### src/rtl/tt_adder_pkg.sv
// Shared definitions for the digit-serial adder: FSM state encoding and
// helpers that derive the digit count and digit-counter width from WIDTH/DIGIT.
package tt_adder_pkg;

  typedef enum logic [1:0] {
    ST_IDLE = 2'd0,
    ST_BUSY = 2'd1,
    ST_DONE = 2'd2
  } state_e;

  function automatic int ndig(input int width, input int digit);
    return width / digit;
  endfunction

  // A one-digit configuration still needs a 1-bit counter to stay well-formed.
  function automatic int cnt_width(input int n);
    return (n <= 1) ? 1 : $clog2(n);
  endfunction

endpackage

### src/rtl/digit_add_slice.sv
// Combinational DIGIT-bit adder slice. Also exposes the carry into the slice
// MSB so the top can derive signed overflow on the final digit.
module digit_add_slice #(
  parameter int DIGIT = 2
) (
  input  logic [DIGIT-1:0] a_d,
  input  logic [DIGIT-1:0] b_d,
  input  logic             cin,
  output logic [DIGIT-1:0] s_d,
  output logic             cout,
  output logic             c_msb
);

  logic [DIGIT:0] full;

  assign full  = {1'b0, a_d} + {1'b0, b_d} + {{DIGIT{1'b0}}, cin};
  assign s_d   = full[DIGIT-1:0];
  assign cout  = full[DIGIT];
  // Sum bit = a ^ b ^ carry-in, so the carry into the MSB falls out by XOR.
  assign c_msb = full[DIGIT-1] ^ a_d[DIGIT-1] ^ b_d[DIGIT-1];

endmodule

### src/rtl/digit_serial_adder.sv
// Digit-serial add/subtract, LSB digit first, with valid/ready on both sides.
// Optional signed saturation of the result: define DIGIT_SERIAL_ADDER_SATURATE_EN.
module digit_serial_adder
  import tt_adder_pkg::*;
#(
  parameter int WIDTH = 8,
  parameter int DIGIT = 2
) (
  input  logic             clk,
  input  logic             rst,
  input  logic             in_valid,
  output logic             in_ready,
  input  logic [WIDTH-1:0] a,
  input  logic [WIDTH-1:0] b,
  input  logic             sub,
  output logic             out_valid,
  input  logic             out_ready,
  output logic [WIDTH-1:0] sum,
  output logic             cout,
  output logic             ovf
);

  localparam int NDIG = ndig(WIDTH, DIGIT);
  localparam int CW   = cnt_width(NDIG);

  if ((DIGIT < 1) || (WIDTH % DIGIT != 0)) begin : g_bad_digit
    $error("digit_serial_adder: DIGIT must be >= 1 and divide WIDTH");
  end

  state_e           state_q, state_d;
  logic [WIDTH-1:0] a_q, a_d;
  logic [WIDTH-1:0] b_q, b_d;
  logic [WIDTH-1:0] sum_q, sum_d;
  logic             carry_q, carry_d;
  logic [CW-1:0]    cnt_q, cnt_d;
  logic             cout_q, cout_d;
  logic             ovf_q, ovf_d;
`ifdef DIGIT_SERIAL_ADDER_SATURATE_EN
  logic             a_msb_q, a_msb_d;
`endif

  logic [DIGIT-1:0] slice_s;
  logic             slice_cout;
  logic             slice_cmsb;

  digit_add_slice #(.DIGIT(DIGIT)) u_slice (
    .a_d   (a_q[DIGIT-1:0]),
    .b_d   (b_q[DIGIT-1:0]),
    .cin   (carry_q),
    .s_d   (slice_s),
    .cout  (slice_cout),
    .c_msb (slice_cmsb)
  );

  always_comb begin
    state_d   = state_q;
    a_d       = a_q;
    b_d       = b_q;
    sum_d     = sum_q;
    carry_d   = carry_q;
    cnt_d     = cnt_q;
    cout_d    = cout_q;
    ovf_d     = ovf_q;
`ifdef DIGIT_SERIAL_ADDER_SATURATE_EN
    a_msb_d   = a_msb_q;
`endif
    in_ready  = 1'b0;
    out_valid = 1'b0;

    case (state_q)
      ST_IDLE: begin
        in_ready = 1'b1;
        if (in_valid) begin
          // Subtraction is A + ~B + 1: the +1 enters as the initial carry.
          a_d     = a;
          b_d     = sub ? ~b : b;
          carry_d = sub;
          cnt_d   = '0;
          state_d = ST_BUSY;
`ifdef DIGIT_SERIAL_ADDER_SATURATE_EN
          a_msb_d = a[WIDTH-1];
`endif
        end
      end
      ST_BUSY: begin
        a_d     = a_q >> DIGIT;
        b_d     = b_q >> DIGIT;
        sum_d   = (sum_q >> DIGIT) | (WIDTH'(slice_s) << (WIDTH - DIGIT));
        carry_d = slice_cout;
        cnt_d   = cnt_q + CW'(1);
        if (cnt_q == CW'(NDIG - 1)) begin
          cnt_d   = '0;
          cout_d  = slice_cout;
          ovf_d   = slice_cmsb ^ slice_cout;
          state_d = ST_DONE;
`ifdef DIGIT_SERIAL_ADDER_SATURATE_EN
          if (slice_cmsb ^ slice_cout) begin
            sum_d = a_msb_q ? {1'b1, {(WIDTH-1){1'b0}}} : {1'b0, {(WIDTH-1){1'b1}}};
          end
`endif
        end
      end
      ST_DONE: begin
        out_valid = 1'b1;
        if (out_ready) begin
          state_d = ST_IDLE;
        end
      end
      default: begin
        state_d = ST_IDLE;
      end
    endcase
  end

  always_ff @(posedge clk) begin
    if (rst) begin
      state_q <= ST_IDLE;
      a_q     <= '0;
      b_q     <= '0;
      sum_q   <= '0;
      carry_q <= 1'b0;
      cnt_q   <= '0;
      cout_q  <= 1'b0;
      ovf_q   <= 1'b0;
`ifdef DIGIT_SERIAL_ADDER_SATURATE_EN
      a_msb_q <= 1'b0;
`endif
    end else begin
      state_q <= state_d;
      a_q     <= a_d;
      b_q     <= b_d;
      sum_q   <= sum_d;
      carry_q <= carry_d;
      cnt_q   <= cnt_d;
      cout_q  <= cout_d;
      ovf_q   <= ovf_d;
`ifdef DIGIT_SERIAL_ADDER_SATURATE_EN
      a_msb_q <= a_msb_d;
`endif
    end
  end

  assign sum  = sum_q;
  assign cout = cout_q;
  assign ovf  = ovf_q;

endmodule

### config.mk
export PLATFORM = ihp-sg13g2
export DESIGN_NAME = digit_serial_adder
export DESIGN_NICKNAME = d
export VERILOG_FILES = /design/src/rtl/tt_adder_pkg.sv /design/src/rtl/digit_add_slice.sv /design/src/rtl/digit_serial_adder.sv
export SDC_FILE = /design/constraint.sdc
export NUM_CORES = 1
export LEC_CHECK = 0
export ABC_AREA = 1
export CORE_MARGIN = 20
export CORE_UTILIZATION = 40
export CTS_CLUSTER_DIAMETER = 60
export DETAILED_ROUTE_END_ITERATION = 8
export DONT_BUFFER_PORTS = 1
export PLACE_DENSITY = 0.54
export SLEW_MARGIN = 25
export SYNTH_ARGS = -nofsm -noshare
export SYNTH_HDL_FRONTEND = slang
export SYNTH_SLANG_ARGS = --single-unit
### constraint.sdc
create_clock -name clk -period 0.86 [get_ports clk]
set_input_delay 0.129 -clock clk [delete_from_list [all_inputs] [get_ports clk]]
set_output_delay 0.129 -clock clk [all_outputs]
set_load 0.02 [all_outputs]
# After elaboration in Yosys (flattened, before gate mapping)

Index checks and enable logic that the tools add are counted.

Bits in registers: 31
Latch bits: 0
Memory bits (writable): 0
Bits in read-only memories: 0
Input bits: 21
Output and inout bits: 12
Word-level logic and storage cells: 43
Memories kept: 0

Add/subtract/negate cells: 3
Multipliers: 0
Div/mod/pow operators: 0
Magnitude comparators: 0
Equality and inequality tests: 6
Shift-type cells: 0
Multiplexer cells: 16
Bitwise logic cells: 5
Reduce and logical (&&, ||, !) cells: 5

Operator list:

| operator                                                              | number |
|---|---|
| 8-bit case mux with 2 select lines                                    | 2 |
| 8-bit 2-to-1 mux                                                      | 3 |
| 2-bit 2-to-1 mux                                                      | 5 |
| 8-bit NOT                                                             | 1 |
| 6-bit by 8-bit bitwise OR with 8-bit output                           | 1 |
| 2-bit inequality test, second input constant                          | 3 |
| 2-bit case mux with 3 select lines                                    | 1 |
| 2-bit equality test, second input constant                            | 2 |
| 2-bit case mux with 2 select lines                                    | 1 |
| 2-bit AND reduction                                                   | 2 |
| 2-bit by 2-bit adder with 3-bit output                                | 1 |
| 3-bit by 1-bit adder with 3-bit output                                | 1 |
| 1-bit 2-to-1 mux                                                      | 3 |
| 3-bit AND reduction                                                   | 1 |
| 1-bit bitwise XOR                                                     | 3 |
| 2-bit by 1-bit adder with 2-bit output, second input constant         | 1 |
| 2-bit by 1-bit equality test with 1-bit output, second input constant | 1 |
| 2-bit logical NOT                                                     | 1 |
| 1-bit case mux with 2 select lines                                    | 1 |
| 2-bit nonzero test                                                    | 1 |

# Depth between registers and ports, before layout

Gate-level depths: netlist of the first run.

Depth in word-level cells: 5
Mapped depth: 7
Depth with buffers taken out: 6

# Modules after synthesis

Synthesis of the first run repeated with hierarchy kept, for this count alone.

Cells, all modules: 208
Area, all modules: 3030.0 um^2

Modules (own cells, without submodules):

| module             | instances | cells an instance | area each (um^2) | sequential area each (um^2) |
|---|---|---|---|---|
| digit_serial_adder | 1         | 191               | 2890.3           | 1518.7 |
| digit_add_slice    | 1         | 17                | 139.7            | 0.0 |

# Worst setup path after synthesis of the first run

OpenSTA, ideal clock, no wires.

Path type: register to register
Start: register state_q[0]
End: register b_q[0]
Library setup time: 0.123 ns
Arrival time: 0.755 ns
Data required time: 0.737 ns
Setup slack: -0.018 ns
Stages on the path, launching flop included: 6
Buffers on the path: 0
Period minus slack after synthesis: 0.878 ns
Path through: dfrbpq_1 > nor2_1 > nand2_1 > inv_1 > a221oi_1 > nor2_1

Cells in the longest elaborated chain, start to end: 3
Elaborated cells on any way between the ends: 6
Those cells by class: eq/ne: 2; mux: 1; reduce/logical: 3

RTL lines:

| what                                                                                       | line                      | text |
|---|---|---|
| start, declared                                                                            | digit_serial_adder.sv:30  | `state_e state_q, state_d;` |
| start signal, assigned                                                                     | digit_serial_adder.sv:129 | `state_q <= state_d;` |
| 2-bit by 1-bit equality test with 1-bit output / 2-bit logical NOT (equally long branches) | digit_serial_adder.sv:70  | `case (state_q)` |
| 2-bit nonzero test (no source line) / 2-bit inequality test (equally long branches)        | n/a                       |  |
| 2-bit AND reduction (no source line)                                                       | n/a                       |  |
| end signal, assigned                                                                       | digit_serial_adder.sv:119 | `b_q <= '0;` |
| end signal, assigned                                                                       | digit_serial_adder.sv:131 | `b_q <= b_d;` |
| end, declared                                                                              | digit_serial_adder.sv:32  | `logic [WIDTH-1:0] b_q, b_d;` |

Parallel ways exist; a longest one is shown, timed or not.
A chain may end at the register's enable or synchronous reset.

# Worst setup path after layout of the first run

Start: register state_q[0]
End: register a_q[4]

Cells in the longest elaborated chain, start to end: 3
Elaborated cells on any way between the ends: 6
Those cells by class: eq/ne: 2; mux: 1; reduce/logical: 3

RTL lines:

| what                                                                                       | line                      | text |
|---|---|---|
| 2-bit by 1-bit equality test with 1-bit output / 2-bit logical NOT (equally long branches) | digit_serial_adder.sv:70  |  |
| 2-bit nonzero test (no source line) / 2-bit inequality test (equally long branches)        | n/a                       |  |
| 2-bit AND reduction (no source line)                                                       | n/a                       |  |
| end signal, assigned                                                                       | digit_serial_adder.sv:118 | `a_q <= '0;` |
| end signal, assigned                                                                       | digit_serial_adder.sv:130 | `a_q <= a_d;` |
| end, declared                                                                              | digit_serial_adder.sv:31  | `logic [WIDTH-1:0] a_q, a_d;` |

Parallel ways exist; a longest one is shown, timed or not.

==> results of run 1 <==
[critical path: cells and delay by family, from the launching register on]
family | cells | cell delay, ps
AO/OA/AOI/OAI | 2 | 140
buffers and inverters | 4 | 300
flip-flops | 1 | 200
AND/OR/NAND/NOR | 1 | 80
[layout make-up]
cell class | count | area [um2] | share of cell area
clock buffers | 9 | 131 | 0.0370
flip-flops and latches | 31 | 1530 | 0.432
repair buffers | 37 | 457 | 0.129
clock inverters | 1 | 5.44 | 0.00154
tie cells | 31 | 225 | 0.0637
inverters | 16 | 94.3 | 0.0267
multi-input cells | 112 | 1100 | 0.310
[metal layers]
metal | share of wire | wire (um) | vias up | GRT usage
Metal1 | - | - | 699 | -
Metal2 | 0.57 | 2980 | 555 | 0.123
Metal3 | 0.42 | 2200 | 12 | 0.0722
Metal4 | 0.0059 | 31 | 2 | 0
Metal5 | 0.00038 | 2 | - | 0
[cells in the final DEF, fill, tap and decap left out]
master and count:
nand2b_1 1, dlygate4sd3_1 1, buf_1 20, buf_4 10, xor2_1 7, buf_2 8
nor2_1 11, nor3_2 1, tiehi 31, buf_8 5, a221oi_1 2, a22oi_1 6
buf_16 2, dfrbpq_1 27, nor2_2 2, dfrbpq_2 4, nor2b_1 9, xnor2_1 2
a21oi_1 30, inv_2 4, a21oi_2 4, nand2_2 5, inv_1 13, nand3_1 1
nand2_1 7, o21ai_1 24
[state kept, by name (all words and copies together), names as in the netlist]
| name | flops |
|---|---|
| cnt_q | 2 |
| b_q | 8 |
| state_q | 2 |
| ovf | 1 |
| sum | 8 |
| cout | 1 |
| a_q | 8 |
| carry_q | 1 |
[where the power goes]
part,internal (W),switching [W]
Sequential,0.00208,0.0000652
Combinational,0.000185,0.000193
Clock,0.000385,0.000331
[through the flow]
stage                     worst slack, ps  cell area (um2)
after floorplan                      54.5             2970
after global placement               15.1             3150
after detailed placement            -21.7             3150
after CTS                           -14.1             3340
after global routing                -64.0             3530
final                               -3.21             3530
[what timing repair did]
action | 4_1_cts | 5_1_grt
setup buffers | 5 | 7
gates cloned | 0 | 0
pin swaps | 4 | 16
endpoints found under the hold margin | 12 | 0
gates resized for setup | 2 | 24
endpoints found under the setup margin | 9 | 29
hold buffers | 1 | 0
[synth_stat cells (all sizes together)]
| library cell | number |
|---|---|
| a21oi | 34 |
| dfrbpq | 31 |
| o21ai | 24 |
| inv | 16 |
| nor2 | 13 |
| nand2 | 12 |
| nor2b | 9 |
| buf | 8 |
| xor2 | 7 |
| a22oi | 6 |
| a221oi | 2 |
| xnor2 | 2 |
| nand2b | 1 |
| nand3 | 1 |
| nor3 | 1 |
| tiehi | 1 |
[logic make-up after synthesis]
| kind of cell | after synthesis | synth area share |
|---|---|---|
| AO/OA/AOI/OAI | 66 | 0.226 |
| XOR/XNOR | 9 | 0.0476 |
| buffers and inverters | 24 | 0.0608 |
| flip-flops | 31 | 0.553 |
| other | 1 | 0.00264 |
| AND/OR/NAND/NOR | 37 | 0.110 |
[worst min path at each step]
stage	startpoint	end	depth (start not counted)
floorplan	rst	b_q[4]$_SDFFE_PP0P_	1
global placement	rst	b_q[5]$_SDFFE_PP0P_	1
detailed placement	rst	b_q[7]$_SDFFE_PP0P_	1
CTS	a[7]	a_q[7]$_SDFFE_PP0P_	2
global route	a[6]	a_q[6]$_SDFFE_PP0P_	2
finish	a[7]	a_q[7]$_SDFFE_PP0P_	2
==> results.cfg, run 1 <==
[clock_tree]
clockRootBuffer = buf_4
clockBufferDepth = 2
cts_buffers = 9
clk_pin_slew_worst_paths_ps = 40
htree_levels = 3
clock_sinks = 31
clkLatencyLatePin_ps = 220
cts_tree = built

[route]
vias_per_cell = 5.35
first_iter_violations = 62
vias = 1268
ant_nets = 0
route.detailed.drc = 0
drtPass1Iterations = 4
wirelength_mm = 5.21
wl_per_cell_um = 22.0

[worst_setup_path]
cp-start-kind = flop
regToRegStartpoint = state_q[0]$_SDFFE_PP0P_
crit_path_start = state_q[0]$_SDFFE_PP0P_
path_class = reg -> reg
endpoint = a_q[4]$_SDFFE_PP0P_
path_common_cell = a21oi_1
arrival_ps = 960
crit_required_ps = 950
endpoint_kind = flop
r2r_slack_ps = -3
reg2reg_to = a_q[4]$_SDFFE_PP0P_
reg2reg_depth = 7
cp_max_fo = 8
cp_slowest_cell = dfrbpq_2
cp_slowest_stage_delay_ps = 200
crit_chain = inv_2, nor2_2, buf_2, buf_8, buf_16, a21oi_1, a21oi_1

[layout]
nNetsFinal = 259
final_core_util = 0.539
fillers = 395
final_cells = 237
antenna_cells = 0
final_layout_size_suffix_gt1_frac = 0.190
area_delta_synth_final_pct = 28.8

[placed_design]
routabilityCongestion = 0.512
place_inst = 213
dpl.hpwl_mm = 3.87
io_buffers = 0

[sta]
fmax_ghz = 1.16
tns_ps = -5.20
fin_crit_sh = 1.00
hold_viol_final = 0
maxSlewHeadroom = 0.928
final.setup.worst_slack_ps = -3.21
rsz0062_at_grt = true
min_period_ps = 863
drv_fanout = 0
hold_ws_ps = 40.1
skew_ps = 5.91
drv_slew = 0
worst_pin_slew_ps = 182
setup_violations = 2

[die]
fp-row-count = 21
dieArea_um2 = 15100
pin_count = 33
die_x_um = 123
die_y_um = 123
core_um2 = 6550
taps = 0
start_util = 0.419

[yosys]
syn-cell-area_um2 = 2750
syn_area_per_cell_um2 = 16.3
synth_top_cell_by_area = dfrbpq_1
yosysTopAreaCellShare = 0.553
netlist_instances = 168
ys_warn_count = 1
seq_area_frac_synth = 0.553
synth_area_leaders = dfrbpq_1, a21oi_1, o21ai_1
ys_seq_elements = 31
yosysUniqueCellTypes = 20

[global_routing]
grt_pass1_vias = 1281
grt_usage = 0.0472
antenna_found_initial = 0
overflow = 0
grt_max_degree = 13
grt_pass1_wl_mm = 7.86

[pwr]
p_total_w = 0.00324
powerDensity_nw_per_um2 = 916
leakagePower_nw = 202
ir_worst_vdd_v = 0.00501

[flow_run]
drv_cap = 0

[run_status]
violations = negative setup slack
status = complete, but fails checks

[worst_hold_path]
hold_class = in -> reg
Note: power is estimated with default switching activity, not from simulation.
==> inputs of run 2 (changes only) <==
CORE_UTILIZATION = 50   (was 40)
PLACE_DENSITY = 0.66   (was 0.54)
==> run 2 against run 1 <==
Count of clock-buffer cells in the layout unchanged. Non-clock buffer count down 7. Cell area is 3.5% lower. Fmax fell by 1.7%. Hold slack worse by 76 ps. Combinational power fell by 11%. Via count fell by 3.5%. The run ends with negative hold slack, negative setup slack unresolved. Sequential cell count did not move. Core utilization grew 14 points.
==> results.cfg, run 2 (same netlist as run 1, synthesis figures left out) <==
[die]
start_util = 0.546
fp-row-count = 18
dieArea_um2 = 13000
die_y_um = 114
taps = 0
pin_count = 33
die_x_um = 114
core_um2 = 5030

[layout]
area_delta_synth_final_pct = 24.3
final_cell_mix = a21oi_1, tiehi, dfrbpq_1, o21ai_1
nNetsFinal = 252
final_layout_size_suffix_gt1_frac = 0.174
antenna_cells = 0

[route]
route.detailed.drc = 0
wl_metal2_mm = 2.45
metal4WireLength_um = 63
first_iter_violations = 65
wirelength_mm = 4.64
metal3WireLength_mm = 2.13
wl_per_cell_um = 20.2
drtPass1Iterations = 4
vias_per_cell = 5.32
ant_nets = 0
highest_layer = Metal4
vias = 1223

[pwr]
power_frac_seq = 0.672
leakagePower_nw = 117
swShare = 0.176
ir_worst_vdd_v = 0.00575
internal-power_w = 0.00262
powerDensity_nw_per_um2 = 934
power.switching_w = 0.000560
p_clk_frac = 0.223
comb_power_share = 0.105

[clock_tree]
cts_buffers = 9
clkLatencyLatePin_ps = 220
clk_pin_slew_worst_paths_ps = 40
clockRootBuffer = buf_4
htree_levels = 3
clock_sinks = 31
clockBufferDepth = 2
cts_tree = built

[placed_design]
dpl.hpwl_mm = 3.59
io_buffers = 0
dp_slack_ps = -27.6
routabilityCongestion = 0.515

[global_routing]
antenna_found_initial = 0
grt_pass1_wl_mm = 7.20
grt_usage = 0.0523
grt_max_degree = 14
overflow = 0
grt_pass1_vias = 1210

[worst_setup_path]
endpoint_kind = flop
cp-start-kind = flop
cp_max_fo = 5
path_class = reg -> reg
arrival_ps = 970
crit_required_ps = 960

[sta]
drv_slew = 0
rsz0062_at_grt = true
min_period_ps = 878
drv_fanout = 0
setup_violations = 1
maxSlewHeadroom = 0.928
skew_ps = 5.00
fmax_ghz = 1.14
hold_ws_ps = -36.0
worst_pin_slew_ps = 181
final.setup.worst_slack_ps = -17.9
tns_ps = -17.9
fin_crit_sh = 1.02
hold_viol_final = 12

[flow_run]
drv_cap = 0

[worst_hold_path]
hold_class = in -> reg

[run_status]
violations = negative hold slack, negative setup slack
status = complete, but fails checks
==> run 2: layer usage <==
metal   global-route usage  vias to the layer above
Metal4                   0                        0
Metal5                   0                        -
Metal3              0.0863                       16
Metal1                   -                      684
Metal2               0.128                      523
==> run 2: path summary, 6_finish.rpt <==
| check | end | cells past startpoint | from | slack (ps) |
|---|---|---|---|---|
| setup / recovery | state_q[1]$_SDFFE_PP0P_ | 7 | state_q[0]$_SDFFE_PP0P_ | -20 |
| hold / removal | b_q[0]$_SDFFE_PP0P_ | 1 | rst | -40 |
| setup reg to reg | state_q[1]$_SDFFE_PP0P_ | 7 | state_q[0]$_SDFFE_PP0P_ | -20 |
| hold reg to reg | b_q[5]$_SDFFE_PP0P_ | 2 | b_q[5]$_SDFFE_PP0P_ | 300 |
==> run 2: power groups by stage <==
stage	Sequential, W	Combinational, W	Clock [W]
after floorplan	0.00214	0.000210	0
after global routing	0.00215	0.000372	0.000794
after detailed placement	0.00216	0.000279	0
after global placement	0.00216	0.000274	0
final	0.00214	0.000334	0.000711
after CTS	0.00214	0.000287	0.000739
==> run 2: through the flow <==
stage / cell area [um2] / utilization / hold WS [ps] / instances / power [W]
final: 3410 / 0.678 / -36.0 / 230 / 0.00318
after global routing: 3410 / 0.678 / -52.9 / 230 / 0.00331
after CTS: 3260 / 0.649 / -42.9 / 222 / 0.00317
after detailed placement: 3100 / 0.616 / 189 / 210 / 0.00244
after global placement: 3100 / 0.616 / 187 / 210 / 0.00243
after floorplan: 2970 / - / 182 / 198 / 0.00235
==> run 2: what timing repair did <==
item	CTS	global route
pin swaps	4	11
setup endpoints to repair	25	25
endpoints found under the hold margin	12	12
setup buffers	2	8
resized for setup	5	20
==> run 2: worst max-delay path, cell delays in order, from the launching register on <==
cell and delay, ps:
dfrbpq_2 200, inv_2 40, nor2_2 100, inv_2 50, nor3_2 160, buf_1 120
a21oi_1 40, nor2_1 50
==> run 2: final cells by class <==
| cell class | count | area [um2] |
|---|---|---|
| flip-flops and latches | 31 | 1520 |
| fillers | 266 | 1620 |
| inverters | 16 | 98.0 |
| clock buffers | 9 | 131 |
| multi-input cells | 112 | 1080 |
| clock inverters | 1 | 5.44 |
| repair buffers | 30 | 350 |
| tie cells | 31 | 225 |
==> inputs of run 3 (changes only) <==
CORE_UTILIZATION = 60   (was 50)
PLACE_DENSITY = 0.77   (was 0.66)
==> run 3 against run 2 <==
The run ends with negative setup slack unresolved. Cell area decreased by 1.4%. First-iteration DRC count grew 43%. Clock skew is 1.6 ps higher. Clock power is 27% lower. Largest cell class unchanged. Register-to-register slack about the same. Sequential power about the same. Total power shrank 6.2%. Sequential share of layout area increased by 0.68 points. Sequential cell count did not move. Core utilization rose by 10 points.
==> results.cfg, run 3 (same netlist as run 1, synthesis figures left out) <==
[worst_setup_path]
reg2reg_depth = 6
cp_max_fo = 8
r2r_slack_ps = -30
regToRegStartpoint = state_q[0]$_SDFFE_PP0P_
crit_chain = inv_2, nor2_2, buf_4, buf_8, o21ai_1, a21oi_1
endpoint_kind = flop
cp_slowest_stage_delay_ps = 210
path_buf_inv = 3
reg2reg_to = sum[0]$_SDFFE_PP0P_
cp_slowest_cell = dfrbpq_2
arrival_ps = 1000
crit_path_start = state_q[0]$_SDFFE_PP0P_
path_delay_family = buffers and inverters
path_class = reg -> reg
cp-start-kind = flop
crit_required_ps = 960

[placed_design]
dpl.hpwl_mm = 3.65
io_buffers = 0
routabilityCongestion = 0.536

[layout]
area_delta_synth_final_pct = 22.5
mostFrequentLayoutCell = tiehi
nNetsFinal = 255
final_core_util = 0.779
antenna_cells = 0
fillers = 194
final_layout_size_suffix_gt1_frac = 0.180
final_cell_mix = tiehi, a21oi_1, dfrbpq_1, o21ai_1

[sta]
rsz0062_at_grt = true
fmax_ghz = 1.12
maxSlewHeadroom = 0.928
tns_ps = -157
drv_slew = 0
drv_fanout = 0
skew_ps = 6.57
min_period_ps = 891
hold_viol_final = 0
fin_crit_sh = 1.04
setup_violations = 9
final.setup.worst_slack_ps = -30.5
worst_pin_slew_ps = 181

[route]
wirelength_mm = 5.21
vias = 1296
vias_per_cell = 5.56
route.detailed.drc = 0
drtPass1Iterations = 4
ant_nets = 0
wl_per_cell_um = 22.4
first_iter_violations = 93

[die]
fp-row-count = 17
taps = 0
pin_count = 33
core_um2 = 4320
start_util = 0.636
dieArea_um2 = 11600
die_x_um = 108
die_y_um = 108

[clock_tree]
clk_pin_slew_worst_paths_ps = 50
clockBufferDepth = 2
clockRootBuffer = buf_2
clkLatencyLatePin_ps = 240
cts_tree = built
htree_levels = 3
cts_buffers = 9
clock_sinks = 31

[worst_hold_path]
min_from = a[6]
whs_path_depth = 2
holdPathEnd = a_q[6]$_SDFFE_PP0P_
hold_class = in -> reg

[global_routing]
grt_pass1_vias = 1225
grt_pass1_wl_mm = 7.65
overflow = 0
grt_max_degree = 13
grt_usage = 0.0628
antenna_found_initial = 0

[run_status]
violations = negative setup slack
status = complete, but fails checks

[pwr]
leakagePower_nw = 76.9
ir_worst_vdd_v = 0.00858
powerDensity_nw_per_um2 = 888
p_total_w = 0.00299

[flow_run]
drv_cap = 0
-- run 3: cell count changes in the layout (fill, tap and decap cells not counted), moves of 3 or more --
| cell | change |
|---|---|
| buf_1 | +5 |
| buf_8 | -3 |
| nor2_2 | +3 |
| nor2_1 | -3 |
| buf_2 | +8 |
| buf_4 | -8 |
-- run 3: final cells by class --
cell class | count | area [um2] | share of cell area
flip-flops and latches | 31 | 1520 | 0.453
multi-input cells | 112 | 1100 | 0.326
repair buffers | 33 | 337 | 0.100
tie cells | 31 | 225 | 0.0669
inverters | 16 | 94.3 | 0.0280
clock buffers | 9 | 81.6 | 0.0243
clock inverters | 1 | 5.44 | 0.00162
-- run 3: layer usage --
metal,part of all wire,wire length (um),GRT usage
Metal2,0.55,2860,0.164
Metal3,0.40,2110,0.0955
Metal4,0.046,239,0
Metal5,0,0,0
-- run 3: power breakdown --
part	switching [W]	internal [W]	total [W]
Clock	0.000311	0.000208	0.000518
Combinational	0.000190	0.000144	0.000334
Sequential	0.0000631	0.00207	0.00214
Total	0.000564	0.00242	0.00299
-- run 3: what timing repair did --
item / in CTS / in global routing
setup endpoints to repair: 23 / 30
setup buffers: 4 / 7
hold buffers: 1 / 0
resized for setup: 8 / 15
pin swaps: 2 / 7
hold endpoints to repair: 12 / 0
-- run 3: how the worst max path moves through the flow --
| stage | end | slack (ps) | cells past startpoint |
|---|---|---|---|
| finish | sum[0]$_SDFFE_PP0P_ | -30 | 6 |
| global route | cout$_SDFFE_PP0P_ | -90 | 6 |
| CTS | cout$_SDFFE_PP0P_ | -7 | 6 |
| detailed placement | carry_q$_SDFFE_PP0P_ | -20 | 6 |
| global placement | carry_q$_SDFFE_PP0P_ | 30 | 6 |
| floorplan | a_q[5]$_SDFFE_PP0P_ | 50 | 6 |
-- run 3: through the flow --
stage / std cells / instance area [um2] / hold WS [ps] / worst slack (ps)
floorplan: 198 / 2970 / 182 / 54.5
finish: 233 / 3360 / 18.1 / -30.5
global placement: 210 / 3100 / 188 / 28.7
CTS: 225 / 3240 / 11.9 / -7.17
global route: 233 / 3360 / 1.69 / -88.9
detailed placement: 210 / 3100 / 190 / -20.9
